### config.mk
export PLATFORM = ihp-sg13g2
export DESIGN_NAME = load_store_unit
export DESIGN_NICKNAME = d
export VERILOG_FILES = /design/src/rtl/load_store_unit.sv
export SDC_FILE = /design/constraint.sdc
export NUM_CORES = 1
export LEC_CHECK = 0
export ABC_AREA = 1
export ABC_CLOCK_PERIOD_IN_PS = 1750
export BUFFER_PORTS_ARGS = -buffer_cell sg13g2_buf_2
export CORE_UTILIZATION = 56
export CTS_CLUSTER_SIZE = 4
export DETAILED_ROUTE_END_ITERATION = 7
export PLACE_DENSITY_LB_ADDON = 0.1
export SLEW_MARGIN = 40
export SYNTH_ARGS = -nofsm -noshare
export SYNTH_HDL_FRONTEND = slang
export SYNTH_SLANG_ARGS = --single-unit
### constraint.sdc
create_clock -name clk -period 1.75 [get_ports clk]
set_input_delay 0.175 -clock clk [delete_from_list [all_inputs] [get_ports clk]]
set_output_delay 0.175 -clock clk [all_outputs]
set_load 0.02 [all_outputs]
### src/rtl/load_store_unit.sv
`default_nettype none
// ============================================================================
//  Module      : load_store_unit
//  Description : Multi-cycle RV32I data-memory access unit. Turns the ALU
//                effective address into a word-aligned bus transaction,
//                formats store lanes/strobes, extends load data and reports
//                misaligned, illegal-funct3 and bus-timeout faults.
//  Revision    : 1.0 - initial release
// ============================================================================
module load_store_unit #(
    parameter int TIMEOUT_CYCLES = 16
) (
    input  logic        clk,
    input  logic        rst_n,
    input  logic        req_valid,
    input  logic        req_is_store,
    input  logic [2:0]  req_funct3,
    input  logic [31:0] req_addr,
    input  logic [31:0] req_wdata,
    output logic        busy,
    output logic        done,
    output logic [31:0] rdata,
    output logic        fault,
    output logic [1:0]  fault_cause,
    output logic        mem_valid,
    input  logic        mem_ready,
    output logic [31:0] mem_addr,
    output logic        mem_we,
    output logic [3:0]  mem_wstrb,
    output logic [31:0] mem_wdata,
    input  logic [31:0] mem_rdata
);

    localparam logic [1:0] c_ST_IDLE = 2'd0;
    localparam logic [1:0] c_ST_REQ  = 2'd1;
    localparam logic [1:0] c_ST_RESP = 2'd2;

    localparam logic [1:0] c_CAUSE_NONE     = 2'd0;
    localparam logic [1:0] c_CAUSE_MISALIGN = 2'd1;
    localparam logic [1:0] c_CAUSE_ILLEGAL  = 2'd2;
    localparam logic [1:0] c_CAUSE_TIMEOUT  = 2'd3;

    // Counter only needs to reach TIMEOUT_CYCLES; keep at least one bit.
    localparam int                 c_CNT_W    = (TIMEOUT_CYCLES > 0) ? $clog2(TIMEOUT_CYCLES + 1) : 1;
    localparam logic [c_CNT_W-1:0] c_CNT_LAST = (TIMEOUT_CYCLES > 0) ? c_CNT_W'(TIMEOUT_CYCLES - 1) : '0;
    localparam logic [c_CNT_W-1:0] c_CNT_MAX  = '1;
    localparam logic               c_TO_EN    = (TIMEOUT_CYCLES > 0);

    logic [1:0]         r_state, w_state_nxt;
    logic [1:0]         r_cause, w_cause_nxt;
    logic [c_CNT_W-1:0] r_wait,  w_wait_nxt;
    logic [31:0]        r_addr;
    logic [2:0]         r_funct3;
    logic [31:0]        r_wdata;
    logic               r_is_store;
    logic [31:0]        r_rdata;

    logic               w_accept;
    logic               w_capture;
    logic [1:0]         w_req_cause;
    logic [7:0]         w_byte;
    logic [15:0]        w_half;
    logic [31:0]        w_load_data;
    logic [31:0]        w_st_wdata;
    logic [3:0]         w_st_wstrb;
    logic               w_in_req;
    logic               w_done;

    // Classify the incoming request: illegal encoding wins over misalignment.
    always_comb begin
        w_req_cause = c_CAUSE_NONE;
        if (req_is_store ? (req_funct3[2] || (req_funct3[1:0] == 2'b11))
                         : ((req_funct3[1:0] == 2'b11) || (req_funct3 == 3'd6))) begin
            w_req_cause = c_CAUSE_ILLEGAL;
        end else if (((req_funct3[1:0] == 2'b01) && req_addr[0]) ||
                     ((req_funct3[1:0] == 2'b10) && (req_addr[1:0] != 2'b00))) begin
            w_req_cause = c_CAUSE_MISALIGN;
        end
    end

    // Next-state logic; a timeout fires on the last allowed unanswered REQ cycle.
    always_comb begin
        w_state_nxt = r_state;
        w_cause_nxt = r_cause;
        w_wait_nxt  = r_wait;
        w_accept    = 1'b0;
        w_capture   = 1'b0;
        case (r_state)
            c_ST_IDLE: begin
                if (req_valid) begin
                    w_accept    = 1'b1;
                    w_cause_nxt = w_req_cause;
                    w_wait_nxt  = '0;
                    w_state_nxt = (w_req_cause != c_CAUSE_NONE) ? c_ST_RESP : c_ST_REQ;
                end
            end
            c_ST_REQ: begin
                if (mem_ready) begin
                    w_capture   = 1'b1;
                    w_cause_nxt = c_CAUSE_NONE;
                    w_state_nxt = c_ST_RESP;
                end else begin
                    if (r_wait != c_CNT_MAX) begin
                        w_wait_nxt = r_wait + 1'b1;
                    end
                    if (c_TO_EN && (r_wait == c_CNT_LAST)) begin
                        w_cause_nxt = c_CAUSE_TIMEOUT;
                        w_state_nxt = c_ST_RESP;
                    end
                end
            end
            c_ST_RESP: begin
                w_state_nxt = c_ST_IDLE;
            end
            default: begin
                w_state_nxt = c_ST_IDLE;
            end
        endcase
    end

    // FSM state, fault cause and wait counter.
    always_ff @(posedge clk or negedge rst_n) begin
        if (!rst_n) begin
            r_state <= c_ST_IDLE;
            r_cause <= c_CAUSE_NONE;
            r_wait  <= '0;
        end else begin
            r_state <= w_state_nxt;
            r_cause <= w_cause_nxt;
            r_wait  <= w_wait_nxt;
        end
    end

    // Latch the request on acceptance and the extended load data on handshake.
    always_ff @(posedge clk or negedge rst_n) begin
        if (!rst_n) begin
            r_addr     <= '0;
            r_funct3   <= '0;
            r_wdata    <= '0;
            r_is_store <= 1'b0;
            r_rdata    <= '0;
        end else if (w_accept) begin
            r_addr     <= req_addr;
            r_funct3   <= req_funct3;
            r_wdata    <= req_wdata;
            r_is_store <= req_is_store;
            r_rdata    <= '0;
        end else if (w_capture) begin
            r_rdata    <= r_is_store ? 32'd0 : w_load_data;
        end
    end

    // Select the addressed lane of the bus word and extend it.
    always_comb begin
        case (r_addr[1:0])
            2'd0:    w_byte = mem_rdata[7:0];
            2'd1:    w_byte = mem_rdata[15:8];
            2'd2:    w_byte = mem_rdata[23:16];
            default: w_byte = mem_rdata[31:24];
        endcase
        w_half = r_addr[1] ? mem_rdata[31:16] : mem_rdata[15:0];
        case (r_funct3)
            3'd0:    w_load_data = {{24{w_byte[7]}}, w_byte};
            3'd1:    w_load_data = {{16{w_half[15]}}, w_half};
            3'd2:    w_load_data = mem_rdata;
            3'd4:    w_load_data = {24'd0, w_byte};
            3'd5:    w_load_data = {16'd0, w_half};
            default: w_load_data = 32'd0;
        endcase
    end

    // Replicate store data across lanes and build the byte strobes.
    always_comb begin
        case (r_funct3[1:0])
            2'b00: begin
                w_st_wdata = {4{r_wdata[7:0]}};
                w_st_wstrb = 4'b0001 << r_addr[1:0];
            end
            2'b01: begin
                w_st_wdata = {2{r_wdata[15:0]}};
                w_st_wstrb = r_addr[1] ? 4'b1100 : 4'b0011;
            end
            default: begin
                w_st_wdata = r_wdata;
                w_st_wstrb = 4'b1111;
            end
        endcase
    end

    assign w_in_req    = (r_state == c_ST_REQ);
    assign w_done      = (r_state == c_ST_RESP);
    assign busy        = (r_state != c_ST_IDLE);
    assign done        = w_done;
    assign fault       = w_done && (r_cause != c_CAUSE_NONE);
    assign fault_cause = w_done ? r_cause : c_CAUSE_NONE;
    assign rdata       = w_done ? r_rdata : 32'd0;
    assign mem_valid   = w_in_req;
    assign mem_addr    = w_in_req ? {r_addr[31:2], 2'b00} : 32'd0;
    assign mem_we      = w_in_req && r_is_store;
    assign mem_wstrb   = (w_in_req && r_is_store) ? w_st_wstrb : 4'd0;
    assign mem_wdata   = (w_in_req && r_is_store) ? w_st_wdata : 32'd0;

endmodule
`default_nettype wire
**Word-level counts from Yosys, hierarchy flattened**

Index checks and enable logic that the tools add are counted.

- Register bits: 109
- Output and inout bits: 107
- Word-level logic and storage cells: 83
- Bits of input ports: 104

- Shifts and indexed selects: 1
- Reduce and logical (&&, ||, !) cells: 20
- Add/sub/neg operators: 1
- Mux-type cells: 34
- Equal/unequal tests: 19

Operators with widths:

| kind | count |
|---|---|
| 32-bit 2-to-1 mux | 6 |
| 32-bit one-hot mux with 5 select lines | 1 |
| 32-bit one-hot mux with 2 select lines | 1 |
| 8-bit one-hot mux with 3 select lines | 1 |
| 2-bit 2-to-1 mux | 9 |
| 16-bit 2-to-1 mux | 1 |
| 5-bit 2-to-1 mux | 3 |
| 2-bit nonzero test | 6 |
| 5-bit one-hot mux with 2 select lines | 1 |
| 3-bit equality test, second input constant | 3 |
| 2-bit by 1-bit equality test with 1-bit output, second input constant | 4 |
| 2-bit equality test, second input constant | 4 |
| 4-bit 2-to-1 mux | 2 |
| 2-bit one-hot mux with 2 select lines | 2 |
| 4-bit one-hot mux with 2 select lines | 1 |
| 2-bit logical NOT | 3 |
| 1-bit 2-to-1 mux | 6 |
| 5-bit by 1-bit adder with 5-bit output, second input constant | 1 |
| 5-bit by 4-bit equality test with 1-bit output, second input constant | 1 |
| 5-bit != test, second input constant | 1 |
| 1-bit logical AND | 4 |
| 2-bit != test, second input constant | 2 |
| 4-bit AND reduction | 1 |
| 1-bit by 2-bit << shifter with 4-bit output, first input constant | 1 |
| other kinds (8) | 10 |

**Depth between registers and ports, before layout**

Gate-level depths: netlist of run 1.

- Depth in word-level cells: 9
- Depth in mapped cells: 11

**Least setup slack after synthesis of run 1**

Ideal clock, no wire load.

- Path kind: reg2out
- From: reg r_state[0]
- To: out mem_wstrb[3]
- Arrival: 0.936 ns
- Slack: 0.639 ns
- Stages on the path, launching flop included: 9
- Buffers on the path: 2
- Cell sequence: dfrbpq_1 inv_1 nor2_1 buf_4 nand2_1 buf_1 inv_1 o21ai_1 a21oi_1

- Cells in the longest elaborated chain, start to end: 3

RTL lines:

| item | RTL line | text |
|---|---|---|
| from (decl) | 49 | `logic [1:0] r_state, w_state_nxt;` |
| from (signal assigned) | 124 | `r_state <= c_ST_IDLE;` |
| from (signal assigned) | 128 | `r_state <= w_state_nxt;` |
| 2-bit by 1-bit equality test with 1-bit output | 190 | `assign w_in_req = (r_state == c_ST_REQ);` |
| via mem_valid | 25 | `output logic mem_valid,` |
| 1-bit logical AND | - |  |
| via mem_we | 28 | `output logic mem_we,` |
| 4-bit 2-to-1 mux | 200 | `assign mem_wstrb = (w_in_req && r_is_store) ? w_st_wstrb : 4'd0;` |
| to (decl) | 29 | `output logic [3:0] mem_wstrb,` |

The timed path passes the listed nets, and every way through them passes these cells.

**Worst setup path after layout of run 1**

- From: reg r_state[0]
- To: out mem_addr[4]

- Cells in the longest elaborated chain, start to end: 2

RTL lines:

| item | RTL line | text |
|---|---|---|
| 2-bit by 1-bit equality test with 1-bit output | 190 |  |
| 32-bit 2-to-1 mux | 198 | `assign mem_addr = w_in_req ? {r_addr[31:2], 2'b00} : 32'd0;` |
| to (decl) | 27 | `output logic [31:0] mem_addr,` |

Every way passes these cells.

==> results of run 1 <==
-- logic make-up (layout without fill, tap and decap cells) --
family	after synthesis	in the layout	synth area share [%]
multiplexers	55	55	9.45
buffers and inverters	81	343	5.72
AO/OA/AOI/OAI	77	77	7.58
flip-flops	109	109	50.5
other	1	2	0.0687
AND/OR/NAND/NOR	351	351	26.6
-- report_power, final --
part | switching, uW | internal [uW]
Clock | 577 | 694
Combinational | 1120 | 890
Sequential | 253 | 4150
-- per-layer routing --
layer | vias up | track usage (%) | share of wire [%]
Metal5 | - | 0 | 0.012
Metal4 | 2 | 0.184 | 3.9
Metal3 | 175 | 17.4 | 44
Metal2 | 2393 | 27.5 | 52
Metal1 | 2769 | - | -
-- worst max-delay path, stage by stage (launching register included) --
cell      delay [ns]
dfrbpq_1        0.21
inv_1           0.05
nor2_1          0.10
buf_1           0.17
inv_1           0.17
buf_1           0.18
nor2b_1         0.09
buf_2           0.12
-- worst max-delay path by stage --
stage	to	cells after the start	from	slack (ns)
CTS	mem_wdata[21]	7	r_state[0]$_DFFE_PN0P_	0.09
floorplan	mem_wstrb[3]	8	r_state[0]$_DFFE_PN0P_	0.64
detailed placement	r_rdata[4]$_DFFE_PN0P_	8	r_funct3[1]$_DFFE_PN0P_	0.43
global placement	mem_wdata[21]	7	r_state[0]$_DFFE_PN0P_	0.48
finish	mem_addr[4]	7	r_state[0]$_DFFE_PN0P_	0.16
global route	mem_addr[10]	7	r_state[0]$_DFFE_PN0P_	0.008
-- layout by cell type (no fill, tap or decap), drive strengths merged, types with 5 or more instances in the layout --
cell type and n:
mux2 55, nor2b 72, nand2 197, a221oi 10, dfrbpq 109, buf 294
o21ai 16, nand3 8, dlygate4sd3 5, a21oi 32, inv 44, a22oi 17
nor2 69
-- registers in the layout, summed over array words and instances, names as in the netlist --
signal      flops
r_addr         32
r_rdata        32
r_wdata        32
r_wait          5
r_funct3        3
r_cause         2
r_state         2
r_is_store      1
-- final cells by class --
type	count	share of cell area [%]
Sequential cell	109	40.8
Clock inverter	3	0.125
Inverter	41	1.80
Tie cell	2	0.111
Timing Repair Buffer	282	19.0
Multi-Input combinational cell	483	35.2
Clock buffer	17	2.99
-- per-stage QoR --
step	utilization (%)	area, um^2	setup WS, ns	power [uW]	hold slack, ns
floorplan	-	10600	0.639	5800	0.267
global placement	69.7	12600	0.475	6340	0.280
CTS	71.9	13000	0.0881	7700	0.00684
detailed placement	69.7	12600	0.435	6420	0.283
finish	72.4	13100	0.161	7690	0.0222
global route	72.4	13100	0.00848	8060	0.00121
-- what timing repair did --
action                     4_1_cts  5_1_grt
gates resized for setup          0        1
setup endpoints to repair        0       14
hold buffers                     0        5
hold endpoints to repair         0        5
==> run summary, run 1 <==
relative slew slack - 83.2%
worst-skew pair later-pin latency - 0.33 ns
Layout Cells excl Fill - 937
Max H-tree Level - 4
synth cell count leaders - nand2_1, dfrbpq_1, nor2b_1, nor2_1, mux2_1
Total Wirelength - 24.5 mm
first-pass GRT wire length - 37.1 mm
VDD IR max - 21.3 mV
fin crit share - 90.8%
ys flop type - dfrbpq_1
core area - 0.0181 mm^2
post-CTS setup buffer count - 0
area taken by multi-input logic gates - 0.00462 mm^2
Initial Util - 58.4%
die area - 0.0297 mm^2
overall routing resource usage - 11.0%
TritonCTS Buffers - 17
initial antenna violation count - 0
# DRC - 0
Slew @ Worst Pin - 0.422 ns
share of cells above drive strength 1 - 28.5%
site row count - 35
CTS root buf - buf_4
Worst Setup Start Kind - flip-flop
CTS tree - built
Chip Width - 172 um
Metal3 wire len - 10.8 mm
most numerous cell in the Yosys netlist - nand2_1
library cells used by synthesis - 26
mapped cell area - 0.0106 mm^2
Max Slew Vio Count - 0
min Tclk post-route - 1.59 ns
vias per cell - 5.70
Buffers on Ports - 208
top cell type's share of synthesized area - 50.5%
Crit Path Class - reg2out
Hold Path Sink - r_wdata[2]$_DFFE_PN0P_
Seq/Total Area, Yosys - 50.5%
Initial DRC Count - 289
Final Setup Violations - 0
hold path depth - 3
internal reg-to-reg setup slack - 0.42 ns
area occupied by registers - 0.00534 mm^2
P_leak - 0.401 uW
worst clock skew - 0.00688 ns
Max Buffers Root-to-Sink - 2
worst r2r dst - r_rdata[4]$_DFFE_PN0P_
routed wl Metal4 - 964 um
largest cells by area after synthesis - dfrbpq_1, nand2_1, mux2_1
Chip Height - 172 um
endpoint class of the critical path - output pin
unrepaired setup endpoints after global routing - false
wl on Metal2 - 12.8 mm
crit path DAT - 1.41 ns
post-DR wirelength/cell - 26.2 um
fin nets - 1040
Routed Antenna Nets - 0
first-pass iteration count of the detailed router - 4
dpl hpwl - 20.4 mm
GRT overflow - 0
Hold WC Path Type - in2reg
Final TNS setup - 0 ns
n_diodes - 0
Max Freq - 629 MHz
violated checks - fanout limit
worst-path maximum fanout - 8
largest net degree at the start of global routing - 17
Power Density - 587 mW/mm^2
worst reg-to-reg path cell count - 8
Critical R2R Launch - r_funct3[1]$_DFFE_PN0P_
warning count from the yosys run - 1
Tap Cells - 0
max-fanout violation count - 1
total number of vias - 5339
vias in the first global route - 5469
CTS Sinks - 109
CP Data Required Time - 1.57 ns
routability cong. - 0.578
Mapped Cells - 674
area grow syn2layout - 24.0%
status - finished, violations left
Fillers - 853
Reg clk slew, reported paths - 0.04 ns
Synth area leader - dfrbpq_1
placed insts - 912
Synth Register Bits - 109
Hold Crit Start - req_wdata[2]
Final Hold Vio Count - 0
I/O Pins - 211
Post-Syn Area per Cell - 15.7 um^2
Max Cap Viol - 0
(Power assumes the default switching activity.)
==> inputs of run 2 (changes only) <==
--- a/config.mk
+++ b/config.mk
@@ -8,7 +8,7 @@
 export ABC_AREA = 1
 export ABC_CLOCK_PERIOD_IN_PS = 1750
 export BUFFER_PORTS_ARGS = -buffer_cell sg13g2_buf_2
-export CORE_UTILIZATION = 56
+export CORE_UTILIZATION = 25
 export CTS_CLUSTER_SIZE = 4
 export DETAILED_ROUTE_END_ITERATION = 7
 export PLACE_DENSITY_LB_ADDON = 0.1
==> run 2 against run 1 <==
Net effect:
- critical path type unchanged
- the flow still finishes with violations (fanout limit)
- largest power group unchanged
- clock-buffer cell count did not move
- via count fell by 6.5%
- global-route usage fell by 4.4 points
- maximum frequency rose by 0.99%
- clock power rose by 67%
- cell count fell by 0.11%
==> run summary, run 2 (same netlist as run 1, synthesis figures left out) <==
fin nets - 1039 (-0.096%)
post-CTS setup buffer count - 0 (unchanged)
worst reg-to-reg path cell count - 10 (+2)
initial antenna violation count - 0 (unchanged)
top flop regs - r_addr (32), r_rdata (32), r_wdata (32)
GRT overflow - 0 (unchanged)
routed wl Metal4 - 195 um (-80%)
Max Slew Vio Count - 0 (unchanged)
violated checks - fanout limit
CTS root buf - buf_8
Initial DRC Count - 176 (-39%)
# DRC - 0 (unchanged)
first-pass GRT wire length - 41.7 mm (+12%)
crit path DAT - 1.40 ns (about the same)
Max Freq - 635 MHz (+0.99%)
Power Density - 637 mW/mm^2 (+8.6%)
core area - 0.0418 mm^2 (+130%)
Hold WC Path Type - in2reg
Tap Cells - 0 (unchanged)
Worst Setup Start Kind - flip-flop
largest net degree at the start of global routing - 17 (unchanged)
worst clock skew - 0.00383 ns (-0.00304 ns)
Max H-tree Level - 4 (unchanged)
Chip Height - 241 um (+40%)
vias per cell - 5.34 (-6.4%)
Crit Path Class - reg2out
worst-skew pair later-pin latency - 0.30 ns (-0.03 ns)
CTS Sinks - 109 (unchanged)
max-fanout violation count - 1 (unchanged)
site row count - 54 (+54%)
Slew @ Worst Pin - 0.350 ns (-0.0725 ns)
endpoint class of the critical path - output pin
min Tclk post-route - 1.57 ns (-0.0155 ns)
status - finished, violations left
Chip Width - 241 um (+40%)
vias in the first global route - 5635 (+3.0%)
first-pass iteration count of the detailed router - 4 (unchanged)
Buffers on Ports - 208 (unchanged)
routability cong. - 0.562 (-2.7%)
post-DR wirelength/cell - 30.0 um (+15%)
Routed Antenna Nets - 0 (unchanged)
unrepaired setup endpoints after global routing - true
Metal3 wire len - 13.0 mm (+20%)
hold path depth - 3 (unchanged)
fin crit share - 89.9% (-0.89 points)
most common cell after layout, fill and taps aside - buf_2
worst-path maximum fanout - 8 (unchanged)
Initial Util - 25.3% (-33 points)
Max Buffers Root-to-Sink - 2 (unchanged)
CTS tree - built
most frequent cells in the layout - buf_2, nand2_1, dfrbpq_1
TritonCTS Buffers - 17 (unchanged)
share of cells above drive strength 1 - 28.6% (+0.14 points)
Final Setup Violations - 0 (unchanged)
Total Wirelength - 28.1 mm (+14%)
overall routing resource usage - 6.55% (-4.4 points)
Max Cap Viol - 0 (unchanged)
n_diodes - 0 (unchanged)
Place WS - 0.324 ns (-0.111 ns)
hold-fix buffers at CTS - 0 (unchanged)
total number of vias - 4994 (-6.5%)
VDD IR max - 13.9 mV (-35%)
CP Data Required Time - 1.57 ns (about the same)
Reg clk slew, reported paths - 0.03 ns (about the same)
wl on Metal2 - 14.9 mm (+17%)
I/O Pins - 211 (unchanged)
area grow syn2layout - 26.9%
dpl hpwl - 23.6 mm (+16%)
P_leak - 1.84 uW (+360%)
die area - 0.0579 mm^2 (+95%)
relative slew slack - 86.0% (+2.9 points)
worst setup margin - 0.176 ns (+0.0155 ns)
Overall Power - 8550 uW (+11%)
Final Hold Vio Count - 0 (unchanged)
-- run 2: stage by stage --
stage,std cells,util (%),hold slack (ns),setup TNS (ns),instance area (um^2)
2_1_floorplan,675,-,0.267,0,10600
3_3_place_gp,916,30.2,0.282,0,12600
3_5_place_dp,916,30.2,0.282,0,12600
4_1_cts,936,32.0,0.0219,0,13400
5_1_grt,936,32.1,0.0210,-0.00506,13400
6_report,936,32.1,0.0527,0,13400
-- run 2: cell type report --
| type | count | area, um^2 |
|---|---|---|
| repair buffers | 281 | 2440 |
| clock inverters | 3 | 16.3 |
| flip-flops and latches | 109 | 5340 |
| tie cells | 2 | 14.5 |
| inverters | 41 | 236 |
| clock buffers | 17 | 749 |
| fillers | 2851 | 28400 |
| multi-input cells | 483 | 4610 |
-- run 2: power breakdown --
group	switching, uW	internal [uW]
combinational	1120	895
sequential	250	4150
clock	747	1370
-- run 2: worst max-delay path: stages, from the launching register on --
cell      delay [ns]
dfrbpq_1        0.20
inv_1           0.05
nor2_1          0.12
buf_4           0.16
inv_1           0.10
buf_1           0.14
buf_2           0.13
nor2b_1         0.08
buf_2           0.11
-- run 2: metal layers --
| layer | global-route usage (%) | share of wire (%) |
|---|---|---|
| Metal2 | 15.8 | 53 |
| Metal3 | 10.9 | 46 |
| Metal4 | 0 | 0.69 |
| Metal5 | 0 | 0 |
-- run 2: worst paths after layout --
| path | slack, ns | startpoint | to |
|---|---|---|---|
| min in group asynchronous | 0.21 | rst_n | r_addr[24]$_DFFE_PN0P_ |
| max in group asynchronous | 1.05 | rst_n | r_wdata[19]$_DFFE_PN0P_ |
| worst max-delay path | 0.18 | r_state[0]$_DFFE_PN0P_ | mem_addr[8] |
| worst min register to register | 0.29 | r_cause[1]$_DFFE_PN0P_ | r_cause[1]$_DFFE_PN0P_ |
| worst min-delay path | 0.05 | req_wdata[6] | r_wdata[6]$_DFFE_PN0P_ |
| worst max register to register | 0.38 | r_state[0]$_DFFE_PN0P_ | r_rdata[10]$_DFFE_PN0P_ |
-- run 2: what timing repair did --
action	CTS	global route
gates resized for setup	1	3
pin swaps	0	0
setup endpoints to repair	7	27
==> inputs of run 3 (changes only) <==
--- a/config.mk
+++ b/config.mk
@@ -6,7 +6,7 @@
 export NUM_CORES = 1
 export LEC_CHECK = 0
 export ABC_AREA = 1
-export ABC_CLOCK_PERIOD_IN_PS = 1750
+export ABC_CLOCK_PERIOD_IN_PS = 1850
 export BUFFER_PORTS_ARGS = -buffer_cell sg13g2_buf_2
 export CORE_UTILIZATION = 25
 export CTS_CLUSTER_SIZE = 4
==> constraint.sdc (replaced) <==
create_clock -name clk -period 1.85 [get_ports clk]
set_input_delay 0.185 -clock clk [delete_from_list [all_inputs] [get_ports clk]]
set_output_delay 0.185 -clock clk [all_outputs]
set_load 0.02 [all_outputs]
==> run 3 against run 2 <==
Net effect:
- the run still ends with fanout limit unresolved
- cell count rose by 0.32%
- critical path depth did not move
- clock-buffer cell count did not move
- core utilization barely moved
- non-clock buffer count rose by 3
- global-route usage fell by 0.073 points
- largest cell class unchanged
==> run summary, run 3 (same netlist as run 1, synthesis figures left out) <==
vias per cell - 5.44 (+1.9%)
endpoint class of the critical path - output pin
worst setup margin - 0.290 ns (+0.114 ns)
Initial Util - 25.3% (unchanged)
Reg clk slew, reported paths - 0.03 ns (about the same)
routed wl Metal4 - 194 um (-0.51%)
Max Buffers Root-to-Sink - 2 (unchanged)
overall routing resource usage - 6.48% (-0.073 points)
Tap Cells - 0 (unchanged)
worst clock skew - 0.00419 ns (+0.000352 ns)
fin crit share - 84.3%
Largest stage delay, worst path - 0.21 ns (about the same)
Routed Antenna Nets - 0 (unchanged)
most common cell after layout, fill and taps aside - buf_2
vias in the first global route - 5576 (-1.0%)
most frequent cells in the layout - buf_2, nand2_1, dfrbpq_1
routability cong. - 0.562 (about the same)
status - finished, violations left
Final Setup Violations - 0 (unchanged)
dpl hpwl - 23.5 mm (-0.19%)
CTS root buf - buf_8
Metal3 wire len - 13.2 mm (+1.5%)
# DRC - 0 (unchanged)
Max Freq - 641 MHz
TritonCTS Buffers - 17 (unchanged)
area taken by multi-input logic gates - 0.00462 mm^2 (+0.16%)
hold-fix buffers at CTS - 0 (unchanged)
Chip Height - 241 um (unchanged)
Total Wirelength - 28.3 mm (+0.92%)
Worst Setup Start Kind - flip-flop
Place WS - 0.386 ns (+0.0616 ns)
Gate power share - 23.9% (+0.3 points)
Final Hold Vio Count - 0 (unchanged)
Max Cap Viol - 0 (unchanged)
delay-heaviest family, CP - buffers and inverters
min Tclk post-route - 1.56 ns
sum of buffers and inverters on the critical path - 5 (-1)
Crit path top cell by count - buf_1
crit path DAT - 1.37 ns (-0.03 ns)
first-pass GRT wire length - 41.4 mm (-0.60%)
total number of vias - 5106 (+2.2%)
Final Cell Area - 0.0134 mm^2 (+0.15%)
hold_ws - 0.0673 ns (+0.0146 ns)
Flop pwr share - 51.4% (about the same)
worst-skew pair later-pin latency - 0.30 ns (about the same)
post-DR wirelength/cell - 30.2 um (+0.60%)
Fillers - 2857 (+0.21%)
Power Density - 603 mW/mm^2 (-5.4%)
area occupied by registers - 0.00534 mm^2 (unchanged)
initial antenna violation count - 0 (unchanged)
Post-DP Area - 0.0127 mm^2 (+0.19%)
worst-path maximum fanout - 8 (unchanged)
Max Slew Vio Count - 0 (unchanged)
Chip Width - 241 um (unchanged)
VDD IR max - 10.3 mV (-26%)
Final TNS setup - 0 ns (unchanged)
relative slew slack - 85.1% (-0.92 points)
switch share - 24.9% (+0.13 points)
Initial DRC Count - 215 (+22%)
share of cells above drive strength 1 - 28.5% (-0.091 points)
Buffers on Ports - 208 (unchanged)
Sw Pwr - 2020 uW (-4.8%)
I/O Pins - 211 (unchanged)
clock power share - 24.7% (-0.2 points)
fin nets - 1042 (+0.29%)
GRT overflow - 0 (unchanged)
Max H-tree Level - 4 (unchanged)
site row count - 54 (unchanged)
Internal - 6080 uW (-5.4%)
violated checks - fanout limit
top flop regs - r_addr (32), r_rdata (32), r_wdata (32)
CTS tree - built
CP Data Required Time - 1.66 ns (+0.09 ns)
die area - 0.0579 mm^2 (unchanged)
CP max stage cell - dfrbpq_1
core area - 0.0418 mm^2 (unchanged)
n_diodes - 0 (unchanged)
max-fanout violation count - 1 (unchanged)
first-pass iteration count of the detailed router - 4 (unchanged)
CTS Sinks - 109 (unchanged)
P_leak - 1.84 uW (-0.14%)
wl on Metal2 - 15.0 mm (+0.45%)
Hold WC Path Type - in2reg
area grow syn2layout - 27.1%
largest net degree at the start of global routing - 17 (unchanged)
Overall Power - 8100 uW (-5.3%)
Crit Path Class - reg2out
Slew @ Worst Pin - 0.373 ns (+0.0231 ns)
crit-path cells - inv_1 -> nor2_2 -> nand2_2 -> buf_1 -> buf_4 -> buf_1 -> nor2_1 -> buf_2
unrepaired setup endpoints after global routing - false
-- run 3: cell types whose count changed in the layout (fill, tap and decap cells not counted), sizes merged --
cell	before	now
buf	298	301
-- run 3: final cells by class --
cell class / instances / area share, %
flip-flops and latches: 109 / 39.8
clock inverters: 3 / 0.122
tie cells: 2 / 0.108
multi-input cells: 483 / 34.4
repair buffers: 284 / 18.3
clock buffers: 17 / 5.58
inverters: 41 / 1.76
-- run 3: worst paths after layout --
| path | startpoint | end | slack (ns) | cells past startpoint |
|---|---|---|---|---|
| worst max register to register | r_state[0]$_DFFE_PN0P_ | r_rdata[9]$_DFFE_PN0P_ | 0.45 | 10 |
| worst max-delay path | r_state[0]$_DFFE_PN0P_ | mem_wdata[27] | 0.29 | 8 |
| min in group asynchronous | rst_n | r_addr[23]$_DFFE_PN0P_ | 0.15 | 1 |
| worst min register to register | r_rdata[9]$_DFFE_PN0P_ | r_rdata[9]$_DFFE_PN0P_ | 0.29 | 2 |
| worst min-delay path | req_wdata[2] | r_wdata[2]$_DFFE_PN0P_ | 0.07 | 3 |
| max in group asynchronous | rst_n | r_funct3[0]$_DFFE_PN0P_ | 1.15 | 3 |
-- run 3: power groups by stage --
| stage | combinational [uW] | sequential, uW | clock, uW |
|---|---|---|---|
| floorplan | 1400 | 4090 | 0 |
| global placement | 1970 | 4200 | 0 |
| detailed placement | 1970 | 4190 | 0 |
| CTS | 1960 | 4170 | 2060 |
| global route | 2160 | 4220 | 2150 |
| finish | 1930 | 4160 | 2000 |
-- run 3: per-stage QoR --
stage               utilization (%)  std cells
floorplan                         -        675
global placement               30.3        919
global route                   32.1        939
finish                         32.1        939
CTS                            32.1        939
detailed placement             30.3        919
-- run 3: worst register-to-register path, delay by kind of cell (launching register included) --
| family | cells | stage delay, ns |
|---|---|---|
| buffers and inverters | 4 | 0.62 |
| DFF | 1 | 0.21 |
| and+or+nand+nor | 6 | 0.46 |
-- run 3: per-layer routing --
layer | part of all wire, % | vias up | global-route usage (%)
Metal4 | 0.68 | 0 | 0
Metal5 | 0 | - | 0
Metal2 | 53 | 2315 | 15.5
Metal3 | 46 | 24 | 10.9
Metal1 | - | 2767 | -
-- run 3: what timing repair did --
action | in CTS | in global routing
setup buffers | 0 | 0
endpoints found under the setup margin | 0 | 16
gates resized for setup | 0 | 2
